[config.mk]
export PLATFORM = asap7
export DESIGN_NAME = mem_port_arbiter_flat
export DESIGN_NICKNAME = d
export VERILOG_FILES = /design/src/rtl/mem_port_arbiter_if.sv /design/src/rtl/mem_port_arbiter.sv /design/src/flat_wrapper.sv
export SDC_FILE = /design/constraint.sdc
export NUM_CORES = 1
export LEC_CHECK = 0
export ABC_AREA = 1
export BUFFER_PORTS_ARGS = -buffer_cell BUFx4_ASAP7_75t_R
export CAP_MARGIN = 20
export CORE_MARGIN = 2
export CORE_UTILIZATION = 55
export CORNER = TC
export DETAILED_ROUTE_END_ITERATION = 10
export PLACE_DENSITY = 0.84
export SYNTH_ARGS = -nofsm -noshare
export SYNTH_HDL_FRONTEND = slang
export SYNTH_SLANG_ARGS = --single-unit
[constraint.sdc]
# times in ps, capacitances in fF
create_clock -name clk_w_i -period 370 [get_ports clk_w_i]
set_input_delay 0 -clock clk_w_i [delete_from_list [all_inputs] [get_ports clk_w_i]]
set_output_delay 0 -clock clk_w_i [all_outputs]
set_load 1 [all_outputs]
[src/rtl/mem_port_arbiter_if.sv]
// Handshake bundle between the CPU fetch/load-store paths, the arbiter and the single-port memory.
// The slave modport is the arbiter's view; master is the view of everything around it.
interface mem_port_arbiter_if #(
  parameter int ADDR_W = 32,
  parameter int DATA_W = 32
);
  logic              if_req_w_i_h;
  logic [ADDR_W-1:0] if_addr_w_i;
  logic              if_gnt_w_o_h;
  logic              if_rvalid_w_o_h;
  logic [DATA_W-1:0] if_rdata_w_o;

  logic              d_req_w_i_h;
  logic              d_we_w_i_h;
  logic [ADDR_W-1:0] d_addr_w_i;
  logic [DATA_W-1:0] d_wdata_w_i;
  logic [1:0]        d_byte_sel_w_i;
  logic              d_gnt_w_o_h;
  logic              d_rvalid_w_o_h;
  logic [DATA_W-1:0] d_rdata_w_o;

  logic              mem_req_w_o_h;
  logic              mem_we_w_o_h;
  logic [ADDR_W-1:0] mem_addr_w_o;
  logic [DATA_W-1:0] mem_wdata_w_o;
  logic [1:0]        mem_byte_sel_w_o;
  logic              mem_ack_w_i_h;
  logic [DATA_W-1:0] mem_rdata_w_i;

  logic              stall_w_o_h;
  logic              err_w_o_h;

  modport slave (
    input  if_req_w_i_h, if_addr_w_i,
    output if_gnt_w_o_h, if_rvalid_w_o_h, if_rdata_w_o,
    input  d_req_w_i_h, d_we_w_i_h, d_addr_w_i, d_wdata_w_i, d_byte_sel_w_i,
    output d_gnt_w_o_h, d_rvalid_w_o_h, d_rdata_w_o,
    output mem_req_w_o_h, mem_we_w_o_h, mem_addr_w_o, mem_wdata_w_o, mem_byte_sel_w_o,
    input  mem_ack_w_i_h, mem_rdata_w_i,
    output stall_w_o_h, err_w_o_h
  );

  modport master (
    output if_req_w_i_h, if_addr_w_i,
    input  if_gnt_w_o_h, if_rvalid_w_o_h, if_rdata_w_o,
    output d_req_w_i_h, d_we_w_i_h, d_addr_w_i, d_wdata_w_i, d_byte_sel_w_i,
    input  d_gnt_w_o_h, d_rvalid_w_o_h, d_rdata_w_o,
    input  mem_req_w_o_h, mem_we_w_o_h, mem_addr_w_o, mem_wdata_w_o, mem_byte_sel_w_o,
    output mem_ack_w_i_h, mem_rdata_w_i,
    input  stall_w_o_h, err_w_o_h
  );
endinterface

[src/rtl/mem_port_arbiter.sv]
// Arbitrates fetch vs load/store onto one single-port memory, alternating priority on contention.
// Latency: grant 1 cycle after request, rvalid 1 cycle after mem ack; all outputs registered.
// Backpressure: stall held for the whole busy window; MEM_ARB_TIMEOUT_EN adds a busy-cycle abort.
module mem_port_arbiter #(
  parameter int ADDR_W         = 32,
  parameter int DATA_W         = 32,
  parameter int TIMEOUT_CYCLES = 255
) (
  input  logic             clk_w_i,
  input  logic             res_w_i_l,
  mem_port_arbiter_if.slave bus
);

  typedef enum logic [1:0] {IDLE, BUSY_I, BUSY_D} state_t;

  state_t state;
  logic   last_d;
  logic   pick_d;
  logic   pick_i;

  if (TIMEOUT_CYCLES < 1 || TIMEOUT_CYCLES > 65535) begin : g_bad_timeout
    $error("mem_port_arbiter: TIMEOUT_CYCLES must be in 1..65535");
  end

  // Data wins a tie unless it also won the previous grant.
  assign pick_d = bus.d_req_w_i_h && (!bus.if_req_w_i_h || !last_d);
  assign pick_i = bus.if_req_w_i_h && !pick_d;

`ifdef MEM_ARB_TIMEOUT_EN
  localparam logic [15:0] TIMEOUT_LAST = 16'(TIMEOUT_CYCLES - 1);
  logic [15:0] busy_cnt;
  logic        err_q;
  assign bus.err_w_o_h = err_q;
`else
  assign bus.err_w_o_h = 1'b0;
`endif

  always_ff @(posedge clk_w_i or negedge res_w_i_l) begin
    if (!res_w_i_l) begin
      state                <= IDLE;
      last_d               <= 1'b0;
      bus.if_gnt_w_o_h     <= 1'b0;
      bus.if_rvalid_w_o_h  <= 1'b0;
      bus.if_rdata_w_o     <= {DATA_W{1'b0}};
      bus.d_gnt_w_o_h      <= 1'b0;
      bus.d_rvalid_w_o_h   <= 1'b0;
      bus.d_rdata_w_o      <= {DATA_W{1'b0}};
      bus.mem_req_w_o_h    <= 1'b0;
      bus.mem_we_w_o_h     <= 1'b0;
      bus.mem_addr_w_o     <= {ADDR_W{1'b0}};
      bus.mem_wdata_w_o    <= {DATA_W{1'b0}};
      bus.mem_byte_sel_w_o <= 2'b00;
      bus.stall_w_o_h      <= 1'b0;
`ifdef MEM_ARB_TIMEOUT_EN
      busy_cnt             <= 16'd0;
      err_q                <= 1'b0;
`endif
    end else begin
      bus.if_gnt_w_o_h    <= 1'b0;
      bus.d_gnt_w_o_h     <= 1'b0;
      bus.if_rvalid_w_o_h <= 1'b0;
      bus.d_rvalid_w_o_h  <= 1'b0;
`ifdef MEM_ARB_TIMEOUT_EN
      err_q               <= 1'b0;
`endif
      case (state)
        IDLE: begin
          if (pick_d) begin
            state                <= BUSY_D;
            last_d               <= 1'b1;
            bus.d_gnt_w_o_h      <= 1'b1;
            bus.mem_req_w_o_h    <= 1'b1;
            bus.mem_we_w_o_h     <= bus.d_we_w_i_h;
            bus.mem_addr_w_o     <= bus.d_addr_w_i;
            bus.mem_wdata_w_o    <= bus.d_wdata_w_i;
            bus.mem_byte_sel_w_o <= bus.d_byte_sel_w_i;
            bus.stall_w_o_h      <= 1'b1;
`ifdef MEM_ARB_TIMEOUT_EN
            busy_cnt             <= 16'd0;
`endif
          end else if (pick_i) begin
            state                <= BUSY_I;
            last_d               <= 1'b0;
            bus.if_gnt_w_o_h     <= 1'b1;
            bus.mem_req_w_o_h    <= 1'b1;
            bus.mem_we_w_o_h     <= 1'b0;
            bus.mem_addr_w_o     <= bus.if_addr_w_i;
            bus.mem_wdata_w_o    <= {DATA_W{1'b0}};
            bus.mem_byte_sel_w_o <= 2'b00;
            bus.stall_w_o_h      <= 1'b1;
`ifdef MEM_ARB_TIMEOUT_EN
            busy_cnt             <= 16'd0;
`endif
          end
        end
        BUSY_I, BUSY_D: begin
          if (bus.mem_ack_w_i_h) begin
            if (state == BUSY_I) begin
              bus.if_rdata_w_o    <= bus.mem_rdata_w_i;
              bus.if_rvalid_w_o_h <= 1'b1;
            end else begin
              // Stores leave the last load result visible.
              if (!bus.mem_we_w_o_h) bus.d_rdata_w_o <= bus.mem_rdata_w_i;
              bus.d_rvalid_w_o_h <= 1'b1;
            end
            bus.mem_req_w_o_h <= 1'b0;
            bus.stall_w_o_h   <= 1'b0;
            state             <= IDLE;
          end
`ifdef MEM_ARB_TIMEOUT_EN
          else if (busy_cnt == TIMEOUT_LAST) begin
            if (state == BUSY_I) begin
              bus.if_rdata_w_o    <= {DATA_W{1'b1}};
              bus.if_rvalid_w_o_h <= 1'b1;
            end else begin
              bus.d_rdata_w_o    <= {DATA_W{1'b1}};
              bus.d_rvalid_w_o_h <= 1'b1;
            end
            err_q             <= 1'b1;
            bus.mem_req_w_o_h <= 1'b0;
            bus.stall_w_o_h   <= 1'b0;
            state             <= IDLE;
          end else begin
            busy_cnt <= busy_cnt + 16'd1;
          end
`endif
        end
        default: state <= IDLE;
      endcase
    end
  end

endmodule

[src/flat_wrapper.sv]
// flat-port wrapper written by rule: the top's interface ports become plain ports
module mem_port_arbiter_flat 
#(
  parameter int ADDR_W         = 32,
  parameter int DATA_W         = 32,
  parameter int TIMEOUT_CYCLES = 255
)
  (clk_w_i, res_w_i_l, bus_if_req_w_i_h, bus_if_addr_w_i, bus_if_gnt_w_o_h, bus_if_rvalid_w_o_h, bus_if_rdata_w_o, bus_d_req_w_i_h, bus_d_we_w_i_h, bus_d_addr_w_i, bus_d_wdata_w_i, bus_d_byte_sel_w_i, bus_d_gnt_w_o_h, bus_d_rvalid_w_o_h, bus_d_rdata_w_o, bus_mem_req_w_o_h, bus_mem_we_w_o_h, bus_mem_addr_w_o, bus_mem_wdata_w_o, bus_mem_byte_sel_w_o, bus_mem_ack_w_i_h, bus_mem_rdata_w_i, bus_stall_w_o_h, bus_err_w_o_h);
  mem_port_arbiter_if #(.ADDR_W(ADDR_W), .DATA_W(DATA_W)) bus_i ();
  input  logic clk_w_i;
  input  logic res_w_i_l;
  input wire logic [$bits(bus_i.if_req_w_i_h)-1:0] bus_if_req_w_i_h;
  input wire logic [$bits(bus_i.if_addr_w_i)-1:0] bus_if_addr_w_i;
  output wire logic [$bits(bus_i.if_gnt_w_o_h)-1:0] bus_if_gnt_w_o_h;
  output wire logic [$bits(bus_i.if_rvalid_w_o_h)-1:0] bus_if_rvalid_w_o_h;
  output wire logic [$bits(bus_i.if_rdata_w_o)-1:0] bus_if_rdata_w_o;
  input wire logic [$bits(bus_i.d_req_w_i_h)-1:0] bus_d_req_w_i_h;
  input wire logic [$bits(bus_i.d_we_w_i_h)-1:0] bus_d_we_w_i_h;
  input wire logic [$bits(bus_i.d_addr_w_i)-1:0] bus_d_addr_w_i;
  input wire logic [$bits(bus_i.d_wdata_w_i)-1:0] bus_d_wdata_w_i;
  input wire logic [$bits(bus_i.d_byte_sel_w_i)-1:0] bus_d_byte_sel_w_i;
  output wire logic [$bits(bus_i.d_gnt_w_o_h)-1:0] bus_d_gnt_w_o_h;
  output wire logic [$bits(bus_i.d_rvalid_w_o_h)-1:0] bus_d_rvalid_w_o_h;
  output wire logic [$bits(bus_i.d_rdata_w_o)-1:0] bus_d_rdata_w_o;
  output wire logic [$bits(bus_i.mem_req_w_o_h)-1:0] bus_mem_req_w_o_h;
  output wire logic [$bits(bus_i.mem_we_w_o_h)-1:0] bus_mem_we_w_o_h;
  output wire logic [$bits(bus_i.mem_addr_w_o)-1:0] bus_mem_addr_w_o;
  output wire logic [$bits(bus_i.mem_wdata_w_o)-1:0] bus_mem_wdata_w_o;
  output wire logic [$bits(bus_i.mem_byte_sel_w_o)-1:0] bus_mem_byte_sel_w_o;
  input wire logic [$bits(bus_i.mem_ack_w_i_h)-1:0] bus_mem_ack_w_i_h;
  input wire logic [$bits(bus_i.mem_rdata_w_i)-1:0] bus_mem_rdata_w_i;
  output wire logic [$bits(bus_i.stall_w_o_h)-1:0] bus_stall_w_o_h;
  output wire logic [$bits(bus_i.err_w_o_h)-1:0] bus_err_w_o_h;
  assign bus_i.if_req_w_i_h = bus_if_req_w_i_h;
  assign bus_i.if_addr_w_i = bus_if_addr_w_i;
  assign bus_if_gnt_w_o_h = bus_i.if_gnt_w_o_h;
  assign bus_if_rvalid_w_o_h = bus_i.if_rvalid_w_o_h;
  assign bus_if_rdata_w_o = bus_i.if_rdata_w_o;
  assign bus_i.d_req_w_i_h = bus_d_req_w_i_h;
  assign bus_i.d_we_w_i_h = bus_d_we_w_i_h;
  assign bus_i.d_addr_w_i = bus_d_addr_w_i;
  assign bus_i.d_wdata_w_i = bus_d_wdata_w_i;
  assign bus_i.d_byte_sel_w_i = bus_d_byte_sel_w_i;
  assign bus_d_gnt_w_o_h = bus_i.d_gnt_w_o_h;
  assign bus_d_rvalid_w_o_h = bus_i.d_rvalid_w_o_h;
  assign bus_d_rdata_w_o = bus_i.d_rdata_w_o;
  assign bus_mem_req_w_o_h = bus_i.mem_req_w_o_h;
  assign bus_mem_we_w_o_h = bus_i.mem_we_w_o_h;
  assign bus_mem_addr_w_o = bus_i.mem_addr_w_o;
  assign bus_mem_wdata_w_o = bus_i.mem_wdata_w_o;
  assign bus_mem_byte_sel_w_o = bus_i.mem_byte_sel_w_o;
  assign bus_i.mem_ack_w_i_h = bus_mem_ack_w_i_h;
  assign bus_i.mem_rdata_w_i = bus_mem_rdata_w_i;
  assign bus_stall_w_o_h = bus_i.stall_w_o_h;
  assign bus_err_w_o_h = bus_i.err_w_o_h;
  mem_port_arbiter #(.ADDR_W(ADDR_W), .DATA_W(DATA_W), .TIMEOUT_CYCLES(TIMEOUT_CYCLES)) u_core (.clk_w_i(clk_w_i), .res_w_i_l(res_w_i_l), .bus(bus_i));
endmodule
==> flow_summary_export.csv, run 1 <==
group,metric,value,unit
clock_network,cts.sinks,139,
clock_network,numCtsBuffers,17,
synth,syn-instance-count,633,
synth,synth-seq-cells,139,
synth,synthesis.area,93.8,um^2
synth,ys_top_cells_by_count,"142 x INVx1, 139 x DFFASRHQNx1, 67 x AO21x1, 67 x NOR2x1, 65 x AOI21x1",
die,die_w,17.1,um
synth,synthArstFlopShare,100,%
synth,synth_top_area_share,56.2,%
die,rows,47,
synth,yosysSeqAreaShare,56.2,%
die,die_y,17.1,um
place,gp_congestion,0.571,
synth,synth_ff_type,"DFFASRHQNx1",
place,pre_cts_slack,90.9,ps
global_routing,grt_max_degree,75,
place,dpl-instance-area,128,um^2
clock_network,clock_tree.buffer_depth,2,
place,place_hpwl,1.93,mm
place,io_buffer_count,272,
status,outcome,"did not finish",
synth,yosysWarnings,1,
status,haltStage,"global routing",
synth,synth.most_common_cell,"INVx1",
status,error_line,"[ERROR DPL-0038] Utilization greater than 100%, impossible to legalize",
die,ios,274,
synth,yosys.area.top_type,"DFFASRHQNx1",
clock_network,h-tree-depth,4,
synth,synthTopCellsByArea,"DFFASRHQNx1 56%, AOI21x1 8.1%, INVx1 6.6%, AO21x1 6.2%, NOR2x1 6.2%",
clock_network,cts_root_buffer,"BUFx4",
die,start_util,57.0,%
synth,syn_avg_cell_area,0.148,um^2
synth,synth_cell_type_count,20,
## repair_timing
item	4_1_cts
endpoints found under the hold margin	209
hold buffers	232
setup buffers	0
setup endpoints to repair	0
gates resized for setup	0
## kinds of logic after synthesis
group / after synthesis / synth area share, %
AOI/OAI and AO/OA: 170 / 19.9
xor gates and xnor gates: 1 / 0.171
buffers and inverters: 183 / 10.7
DFF: 139 / 56.2
other: 2 / 0.0933
and+or+nand+nor: 138 / 12.9
## per-stage QoR
stage | utilization (%) | hold WS (ps) | cells
after CTS | 91.3 | -54.1 | 1373
after detailed placement | 77.8 | 33.1 | 1110
after global placement | 77.8 | 32.9 | 1110
after floorplan | - | -21.2 | 771
==> run 2: changes to the inputs <==
- CORE_UTILIZATION: 55 -> 40
- PLACE_DENSITY: 0.84 -> not set
- PLACE_DENSITY_LB_ADDON: not set -> 0.15
==> run 2 against run 1 <==
The flow now finishes without violations; area after synthesis is the same; synthesized cell count unchanged.
==> flow_summary_export.csv, run 2 <==
group,metric,value,unit
status,outcome,"finished clean",
power_and_ir_drop,vdd_ir_drop_max,0.00541,V
timing,fin_tns_setup,0,ps
clock_network,hold_buffers,234,
worst_setup_path,critPathLaunchType,"register",
timing,whs,5.98,ps
clock_network,cts-resized-gates,0,
power_and_ir_drop,power_frac_clock,16.5,%
final_layout,utilization,72.2,%
detailed_routing,drtIter0Drc,206,
place,io_buffer_count,272,
worst_setup_path,crit_required,434,ps
worst_setup_path,critPathKind,"register to register",
synth,synthArstFlopShare,100,%
detailed_routing,routed-via-count,9095,
synth,synth_cell_type_count,20,
timing,worstMarginPinSlew,256,ps
final_layout,final_cell_mix,"438 x BUFx2, 273 x BUFx4, 142 x INVx1",
synth,syn_avg_cell_area,0.148,um^2
global_routing,grt_pass1_wl,4.05,mm
die,rows,56,
timing,finalMaxSlewViolations,0,
timing,finalHoldViolCount,0,
timing,fmax,3.10,GHz
place,pre_cts_slack,79.7,ps
power_and_ir_drop,design_power_total,2.66,mW
synth,synth-seq-cells,139,
run,maxCapViolCount,0,
die,start_util,40.7,%
worst_setup_path,crit_start,"u_core.state[0]$_DFFE_PN0P_",
timing,rsz0062_at_grt,"false",
synth,synth_top_area_share,56.2,%
global_routing,gr-usage-all-layers,8.61,%
final_layout,nets,1610,
final_layout,synthToLayoutAreaGrowth,77.3,%
die,die_y,19.3,um
timing,maxSlewHeadroom,20.0,%
clock_network,cts_tree,"built",
final_layout,layout-drive-gt1-share,54.7,%
clock_network,path_clk_slew,15,ps
synth,yosys.area.top_type,"DFFASRHQNx1",
clock_network,h-tree-depth,4,
clock_network,cts.sinks,139,
clock_network,postCtsSetupBuffers,0,
place,dp_cells,1128,
clock_network,numCtsBuffers,17,
synth,syn-instance-count,633,
power_and_ir_drop,leakagePower,126,nW
place,place_hpwl,1.87,mm
power_and_ir_drop,power_frac_seq,30.5,%
worst_setup_path,reg2reg_slack,47,ps
global_routing,overflow,0,
power_and_ir_drop,power_density,16000,nW/um^2
synth,yosysSeqAreaShare,56.2,%
timing,clock_skew,4.36,ps
power_and_ir_drop,p_switching,901,uW
clock_network,clkLatencyLatePin,83,ps
final_layout,diodes,0,
die,ios,274,
final_layout,final_cells,1599,
timing,setup_violations,0,
final_layout,design_area,166,um^2
synth,ys_top_cells_by_count,"142 x INVx1, 139 x DFFASRHQNx1, 67 x AO21x1, 67 x NOR2x1, 65 x AOI21x1",
detailed_routing,routed_wl,2.97,mm
die,dieArea,373,um^2
synth,synthTopCellsByArea,"DFFASRHQNx1 56%, AOI21x1 8.1%, INVx1 6.6%, AO21x1 6.2%, NOR2x1 6.2%",
detailed_routing,avgRoutedWirePerCell,1.85,um
detailed_routing,drc_errors,0,
global_routing,grt_max_degree,83,
detailed_routing,final_antenna_net_count,0,
synth,synth_ff_type,"DFFASRHQNx1",
clock_network,cts_root_buffer,"BUFx4",
detailed_routing,viasPerCell,5.69,
die,die_w,19.3,um
power_and_ir_drop,pwr-share-comb,53.0,%
worst_setup_path,crit_path_end_kind,"register",
timing,period_share,87.2,%
worst_setup_path,cp_max_fo,64,
timing,fin_crit,323,ps
power_and_ir_drop,p_sw_share,33.9,%
global_routing,grt_pass1_vias,7680,
synth,yosysWarnings,1,
synth,synth.most_common_cell,"INVx1",
die,core_area,230,um^2
min_path,min-delay-start,"bus_if_req_w_i_h",
detailed_routing,firstDrtPassIters,4,
place,dpl-instance-area,128,um^2
final_layout,layout_commonest_cell,"BUFx2",
place,gp_congestion,0.548,
clock_network,clock_tree.buffer_depth,2,
min_path,hp-class,"input port to register",
worst_setup_path,cp_data_arrival_time,387,ps
worst_setup_path,worstReg2RegStart,"u_core.state[0]$_DFFE_PN0P_",
power_and_ir_drop,intPower,1.75,mW
timing,setup_ws,47.4,ps
synth,synthesis.area,93.8,um^2
run 2: cell counts after synthesis:
No cell type changed its count.
run 2: kinds of logic after synthesis:
group / share of synthesized area, %
buffers and inverters: 10.7
AO/OA/AOI/OAI: 19.9
flip-flops: 56.2
AND/OR/NAND/NOR: 12.9
other: 0.0933
XOR/XNOR: 0.171
run 2: layer usage:
metal	track usage, %	up-vias	routed length, um
M1	-	3506	-
M2	17.3	4768	944
M3	16.5	638	1440
M4	5.24	179	399
M5	3.55	4	177
M6	0	0	0
M7	0	-	0
run 2: critical path, cell delays in order (launching register included):
cell	delay, ps
DFFASRHQNx1	75
AND2x2	33
INVx1	15
AOI21x1	22
BUFx6f	60
NOR2x1	33
AOI21x1	18
BUFx2	23
run 2: area by class of cell:
cell class / instances / area (um^2)
fill: 1097 / 64.0
timing repair buffer: 723 / 61.1
sequential: 139 / 52.7
multi-input combinational: 309 / 30.9
inverter: 144 / 6.33
tie: 140 / 6.12
clock buffer: 20 / 3.92
tap: 112 / 3.27
clock inverter: 12 / 1.87
run 2: final timing paths:
kind | endpoint | depth (start not counted)
max | u_core.bus.mem_addr_w_o[16]$_DFFE_PN0P_ | 7
min | u_core.bus.if_gnt_w_o_h$_DFF_PN0_ | 6
max reg2reg | u_core.bus.mem_addr_w_o[16]$_DFFE_PN0P_ | 7
min reg2reg | u_core.bus.d_rdata_w_o[2]$_DFFE_PN0P_ | 2
max in group asynchronous | u_core.bus.mem_wdata_w_o[0]$_DFFE_PN0P_ | 6
min in group asynchronous | u_core.bus.d_rdata_w_o[2]$_DFFE_PN0P_ | 6
run 2: power by group through the flow:
stage / combinational (mW) / sequential (mW) / clock [mW]
global placement: 1.13 / 0.816 / 0
global route: 1.48 / 0.820 / 0.458
detailed placement: 1.13 / 0.819 / 0
CTS: 1.31 / 0.810 / 0.444
floorplan: 0.699 / 0.811 / 0
finish: 1.41 / 0.810 / 0.438
No activity file was read; power rests on OpenSTA's default activity.
==> run 3: changes to the inputs <==
- CTS_BUF_LIST: not set -> BUFx4_ASAP7_75t_R BUFx8_ASAP7_75t_R
==> run 3 against run 2 <==
Worst hold slack gained 4.4 ps; combinational power is essentially flat; largest power group unchanged; clock skew shrank 0.36 ps; routed wire length shrank 0.20%; flip-flop and latch count is the same; clock power shrank 13%; final cell count is the same.
==> flow_summary_export.csv, run 3 (same netlist as run 2, synthesis figures left out) <==
group,metric,value,unit
status,outcome,"finished clean",
final_layout,final_cells,1599,
die,ios,274,
place,gp_congestion,0.548,
global_routing,grt_pass1_wl,4.05,mm
clock_network,cts.sinks,139,
detailed_routing,final_antenna_net_count,0,
worst_setup_path,critPathSlowestCell,"DFFASRHQNx1",
worst_setup_path,reg2reg_slack,48,ps
final_layout,nets,1610,
detailed_routing,viasPerCell,5.68,
timing,maxSlewHeadroom,35.2,%
detailed_routing,drtIter0Drc,194,
place,dpl-instance-area,128,um^2
die,core_area,230,um^2
final_layout,final_cell_mix,"438 x BUFx2, 273 x BUFx4, 142 x INVx1",
timing,fin_tns_setup,0,ps
die,die_w,19.3,um
global_routing,grt_max_degree,83,
worst_setup_path,max_stage_delay,75,ps
clock_network,path_clk_slew,17,ps
place,dp_cells,1128,
place,io_buffer_count,272,
detailed_routing,m2Wirelength,945,um
worst_setup_path,rr_worst_depth,7,
worst_setup_path,critPathKind,"register to register",
worst_setup_path,worst-path-stages,7,
place,place_hpwl,1.87,mm
timing,fin_crit,322,ps
final_layout,synthToLayoutAreaGrowth,76.6,%
clock_network,cts_tree,"built",
global_routing,overflow,0,
clock_network,cts_root_buffer,"BUFx4",
clock_network,numCtsBuffers,17,
detailed_routing,routed_wl,2.96,mm
worst_setup_path,critPathLaunchType,"register",
run,maxCapViolCount,0,
global_routing,gr-usage-all-layers,8.59,%
final_layout,layout_commonest_cell,"BUFx2",
clock_network,h-tree-depth,4,
worst_setup_path,crit_path_end_kind,"register",
final_layout,diodes,0,
die,rows,56,
timing,period_share,86.9,%
worst_setup_path,path_buf_inv,3,
clock_network,clkLatencyLatePin,77,ps
detailed_routing,avgRoutedWirePerCell,1.85,um
clock_network,cts-resized-gates,0,
timing,clock_skew,4.00,ps
min_path,hold_depth,6,
die,start_util,40.7,%
final_layout,utilization,72.0,%
timing,worstMarginPinSlew,208,ps
timing,finalMaxSlewViolations,0,
worst_setup_path,critical_path.top_delay_family,"buffers and inverters",
detailed_routing,drc_errors,0,
power_and_ir_drop,leakagePower,124,nW
final_layout,design_area,166,um^2
timing,finalHoldViolCount,0,
die,die_y,19.3,um
detailed_routing,routed-wl-m4,404,um
worst_setup_path,cp_data_arrival_time,381,ps
timing,fmax,3.11,GHz
timing,rsz0062_at_grt,"false",
die,dieArea,373,um^2
detailed_routing,routed-via-count,9086,
worst_setup_path,crit_required,430,ps
worst_setup_path,crit_top_cell,"AOI21x1",
detailed_routing,firstDrtPassIters,4,
power_and_ir_drop,power_density,15700,nW/um^2
min_path,hp-class,"input port to register",
global_routing,grt_pass1_vias,7673,
detailed_routing,m3_length,1.43,mm
worst_setup_path,crit_chain,"AND2x2, INVx1, AOI21x1, BUFx6f, NOR2x1, AOI21x1, BUFx2",
power_and_ir_drop,vdd_ir_drop_max,0.00531,V
clock_network,clock_tree.buffer_depth,2,
final_layout,layout-drive-gt1-share,54.7,%
worst_setup_path,cp_max_fo,64,
timing,setup_violations,0,
run 3: changes by cell type in the layout (fill, tap and decap cells not counted), sizes merged:
| cell | change |
|---|---|
| BUF | -1 |
| INV | +1 |
run 3: final cells by class:
| class | instances | area, um^2 |
|---|---|---|
| Fill cell | 1106 | 64.6 |
| Timing Repair Buffer | 723 | 61.1 |
| Sequential cell | 139 | 52.7 |
| Multi-Input combinational cell | 309 | 30.9 |
| Inverter | 144 | 6.33 |
| Tie cell | 140 | 6.12 |
| Tap cell | 112 | 3.27 |
| Clock buffer | 19 | 3.25 |
| Clock inverter | 13 | 1.92 |
run 3: metal layers:
metal | vias to the layer above | GRT usage (%)
M4 | 179 | 5.21
M7 | - | 0
M5 | 4 | 3.55
M6 | 0 | 0
M3 | 635 | 16.5
M2 | 4762 | 17.3
M1 | 3506 | -
run 3: worst paths after layout:
path,startpoint,to
setup / recovery,u_core.state[0]$_DFFE_PN0P_,u_core.bus.mem_addr_w_o[16]$_DFFE_PN0P_
hold / removal,bus_if_req_w_i_h,u_core.bus.if_gnt_w_o_h$_DFF_PN0_
setup reg to reg,u_core.state[0]$_DFFE_PN0P_,u_core.bus.mem_addr_w_o[16]$_DFFE_PN0P_
hold reg to reg,u_core.bus.d_rdata_w_o[2]$_DFFE_PN0P_,u_core.bus.d_rdata_w_o[2]$_DFFE_PN0P_
max in group asynchronous,res_w_i_l,u_core.bus.mem_wdata_w_o[0]$_DFFE_PN0P_
min in group asynchronous,res_w_i_l,u_core.bus.d_rdata_w_o[2]$_DFFE_PN0P_
run 3: report_power, final:
group	switching (mW)	internal, mW	total [mW]
clock	0.193	0.189	0.382
combinational	0.614	0.792	1.41
sequential	0.0858	0.723	0.809
run 3: worst min-delay path, cell delays in order:
cell,delay (ps)
BUFx2,16
BUFx4,24
BUFx2,21
INVx2,10
BUFx2,18
NOR2x1,11
run 3: repair_timing:
item | 4_1_cts | 5_1_grt
hold buffers | 234 | 205
hold endpoints to repair | 217 | 216
setup buffers | 0 | 0
run 3: through the flow:
step / power, mW / setup slack, ps / hold WS (ps)
after floorplan: 1.51 / 135 / -21.2
after global placement: 1.95 / 81.8 / 32.9
after detailed placement: 1.95 / 79.7 / 33.0
after CTS: 2.51 / 62.3 / -52.9
after global routing: 2.70 / 31.8 / 7.12
final: 2.60 / 48.4 / 10.4
==> run 4: changes to the inputs <==
- clock period: 370 -> 411 ps (I/O delays scaled with it)
==> run 4 against run 3 <==
Fmax is 1.4% lower; critical path type unchanged; final cell count is essentially flat; largest power group unchanged; routed wire length up 0.61%; worst hold slack lost 8.7 ps.
==> flow_summary_export.csv, run 4 (same netlist as run 2, synthesis figures left out) <==
group,metric,value,unit
clock_network,numCtsBuffers,17,
timing,fin_tns_setup,0,ps
worst_setup_path,critPathLaunchType,"register",
die,core_area,230,um^2
die,die_y,19.3,um
status,outcome,"finished clean",
clock_network,postCtsSetupBuffers,0,
timing,period_share,79.4,%
worst_setup_path,critPathSlowestCell,"DFFASRHQNx1",
worst_setup_path,cp_data_arrival_time,385,ps
clock_network,clkLatencyLatePin,78,ps
timing,fin_crit,326,ps
timing,finalMaxSlewViolations,0,
worst_setup_path,cp_max_fo,64,
worst_setup_path,rr_worst_depth,7,
detailed_routing,routed_wl,2.98,mm
detailed_routing,drtIter0Drc,141,
die,dieArea,373,um^2
power_and_ir_drop,leakagePower,124,nW
die,ios,274,
min_path,min-delay-start,"bus_d_req_w_i_h",
final_layout,synthToLayoutAreaGrowth,75.9,%
run,maxCapViolCount,0,
worst_setup_path,critPathKind,"register to register",
worst_setup_path,crit_top_cell,"AOI21x1",
clock_network,clock_tree.buffer_depth,2,
detailed_routing,firstDrtPassIters,4,
detailed_routing,routed-via-count,9040,
clock_network,cts_root_buffer,"BUFx4",
final_layout,nets,1612,
clock_network,path_clk_slew,16,ps
timing,fmax,3.06,GHz
final_layout,layout-drive-gt1-share,54.7,%
timing,setup_violations,0,
detailed_routing,viasPerCell,5.65,
place,gp_congestion,0.552,
worst_setup_path,crit_required,470,ps
clock_network,cts_tree,"built",
timing,finalHoldViolCount,0,
detailed_routing,avgRoutedWirePerCell,1.86,um
min_path,hold_depth,5,
final_layout,diodes,0,
final_layout,layout_commonest_cell,"BUFx2",
power_and_ir_drop,power_density,14000,nW/um^2
timing,clock_skew,4.81,ps
worst_setup_path,crit_chain,"AND2x2, INVx1, AOI21x1, BUFx6f, NOR2x1, AOI21x1, BUFx2",
timing,rsz0062_at_grt,"false",
detailed_routing,final_antenna_net_count,0,
die,start_util,40.7,%
power_and_ir_drop,vdd_ir_drop_max,0.00555,V
worst_setup_path,crit_path_end_kind,"register",
worst_setup_path,crit_start,"u_core.state[0]$_DFFE_PN0P_",
place,io_buffer_count,272,
die,die_w,19.3,um
global_routing,grt_pass1_wl,4.06,mm
worst_setup_path,max_stage_delay,74,ps
global_routing,overflow,0,
timing,maxSlewHeadroom,34.8,%
worst_setup_path,worstReg2RegStart,"u_core.state[0]$_DFFE_PN0P_",
worst_setup_path,reg2reg_slack,85,ps
global_routing,grt_max_degree,79,
place,place_hpwl,1.88,mm
place,pre_cts_slack,121,ps
detailed_routing,drc_errors,0,
die,rows,56,
worst_setup_path,worstReg2RegEnd,"u_core.bus.mem_addr_w_o[6]$_DFFE_PN0P_",
clock_network,h-tree-depth,4,
global_routing,gr-usage-all-layers,8.63,%
timing,worstMarginPinSlew,209,ps
min_path,hold_end,"u_core.state[0]$_DFFE_PN0P_",
clock_network,cts.sinks,139,
global_routing,grt_pass1_vias,7655,
final_layout,final_cell_mix,"440 x BUFx2, 274 x BUFx4, 142 x INVx1",
min_path,hp-class,"input port to register",
timing,setup_ws,84.6,ps
==> run 4: area by class of cell <==
type	count	area (um^2)
Clock buffer	18	3.00
Multi-Input combinational cell	309	30.9
Tap cell	112	3.27
Timing Repair Buffer	725	61.3
Inverter	144	6.33
Clock inverter	13	1.37
Fill cell	1171	65.2
Sequential cell	139	52.7
Tie cell	140	6.12
==> run 4: power by group <==
part / internal (mW) / leakage (nW) / switching, mW / total, mW
clock network: 0.156 / 5.43 / 0.164 / 0.320
registers: 0.651 / 23.7 / 0.0778 / 0.729
logic: 0.714 / 94.8 / 0.554 / 1.27
==> run 4: critical path: cells and delay by family, from the launching register on <==
family	cells	cell delay [ps]
compound gates	2	41
buf+inv	3	92
flops	1	74
simple gates	2	66
==> run 4: repair_timing <==
item                                   CTS  global route
hold buffers                           235           206
endpoints found under the hold margin  212           208
resized for setup                        0             0
==> run 4: stage by stage <==
step	instances	instance area [um^2]	hold WS, ps	total power, mW	util (%)
floorplan	771	99.8	-21.2	1.36	-
global placement	1128	128	32.9	1.75	55.8
detailed placement	1128	128	33.1	1.76	55.8
CTS	1394	150	-51.5	2.23	65.1
global route	1600	165	2.58	2.41	71.7
finish	1600	165	1.69	2.32	71.7
==> run 4: how the worst max path moves through the flow <==
| stage | cells past startpoint | slack (ps) | to |
|---|---|---|---|
| finish | 7 | 85 | u_core.bus.mem_addr_w_o[6]$_DFFE_PN0P_ |
| global route | 7 | 72 | u_core.bus.mem_addr_w_o[6]$_DFFE_PN0P_ |
| CTS | 7 | 104 | u_core.bus.mem_addr_w_o[16]$_DFFE_PN0P_ |
| detailed placement | 6 | 121 | u_core.bus.mem_addr_w_o[24]$_DFFE_PN0P_ |
| global placement | 6 | 124 | u_core.bus.mem_addr_w_o[30]$_DFFE_PN0P_ |
| floorplan | 7 | 176 | u_core.bus.mem_addr_w_o[23]$_DFFE_PN0P_ |
==> run 4: layer usage <==
metal | wire, um | GRT usage, %
M2 | 965 | 17.8
M3 | 1430 | 16.1
M4 | 378 | 5.13
M5 | 201 | 3.75
M6 | 0 | 0
M7 | 3 | 0
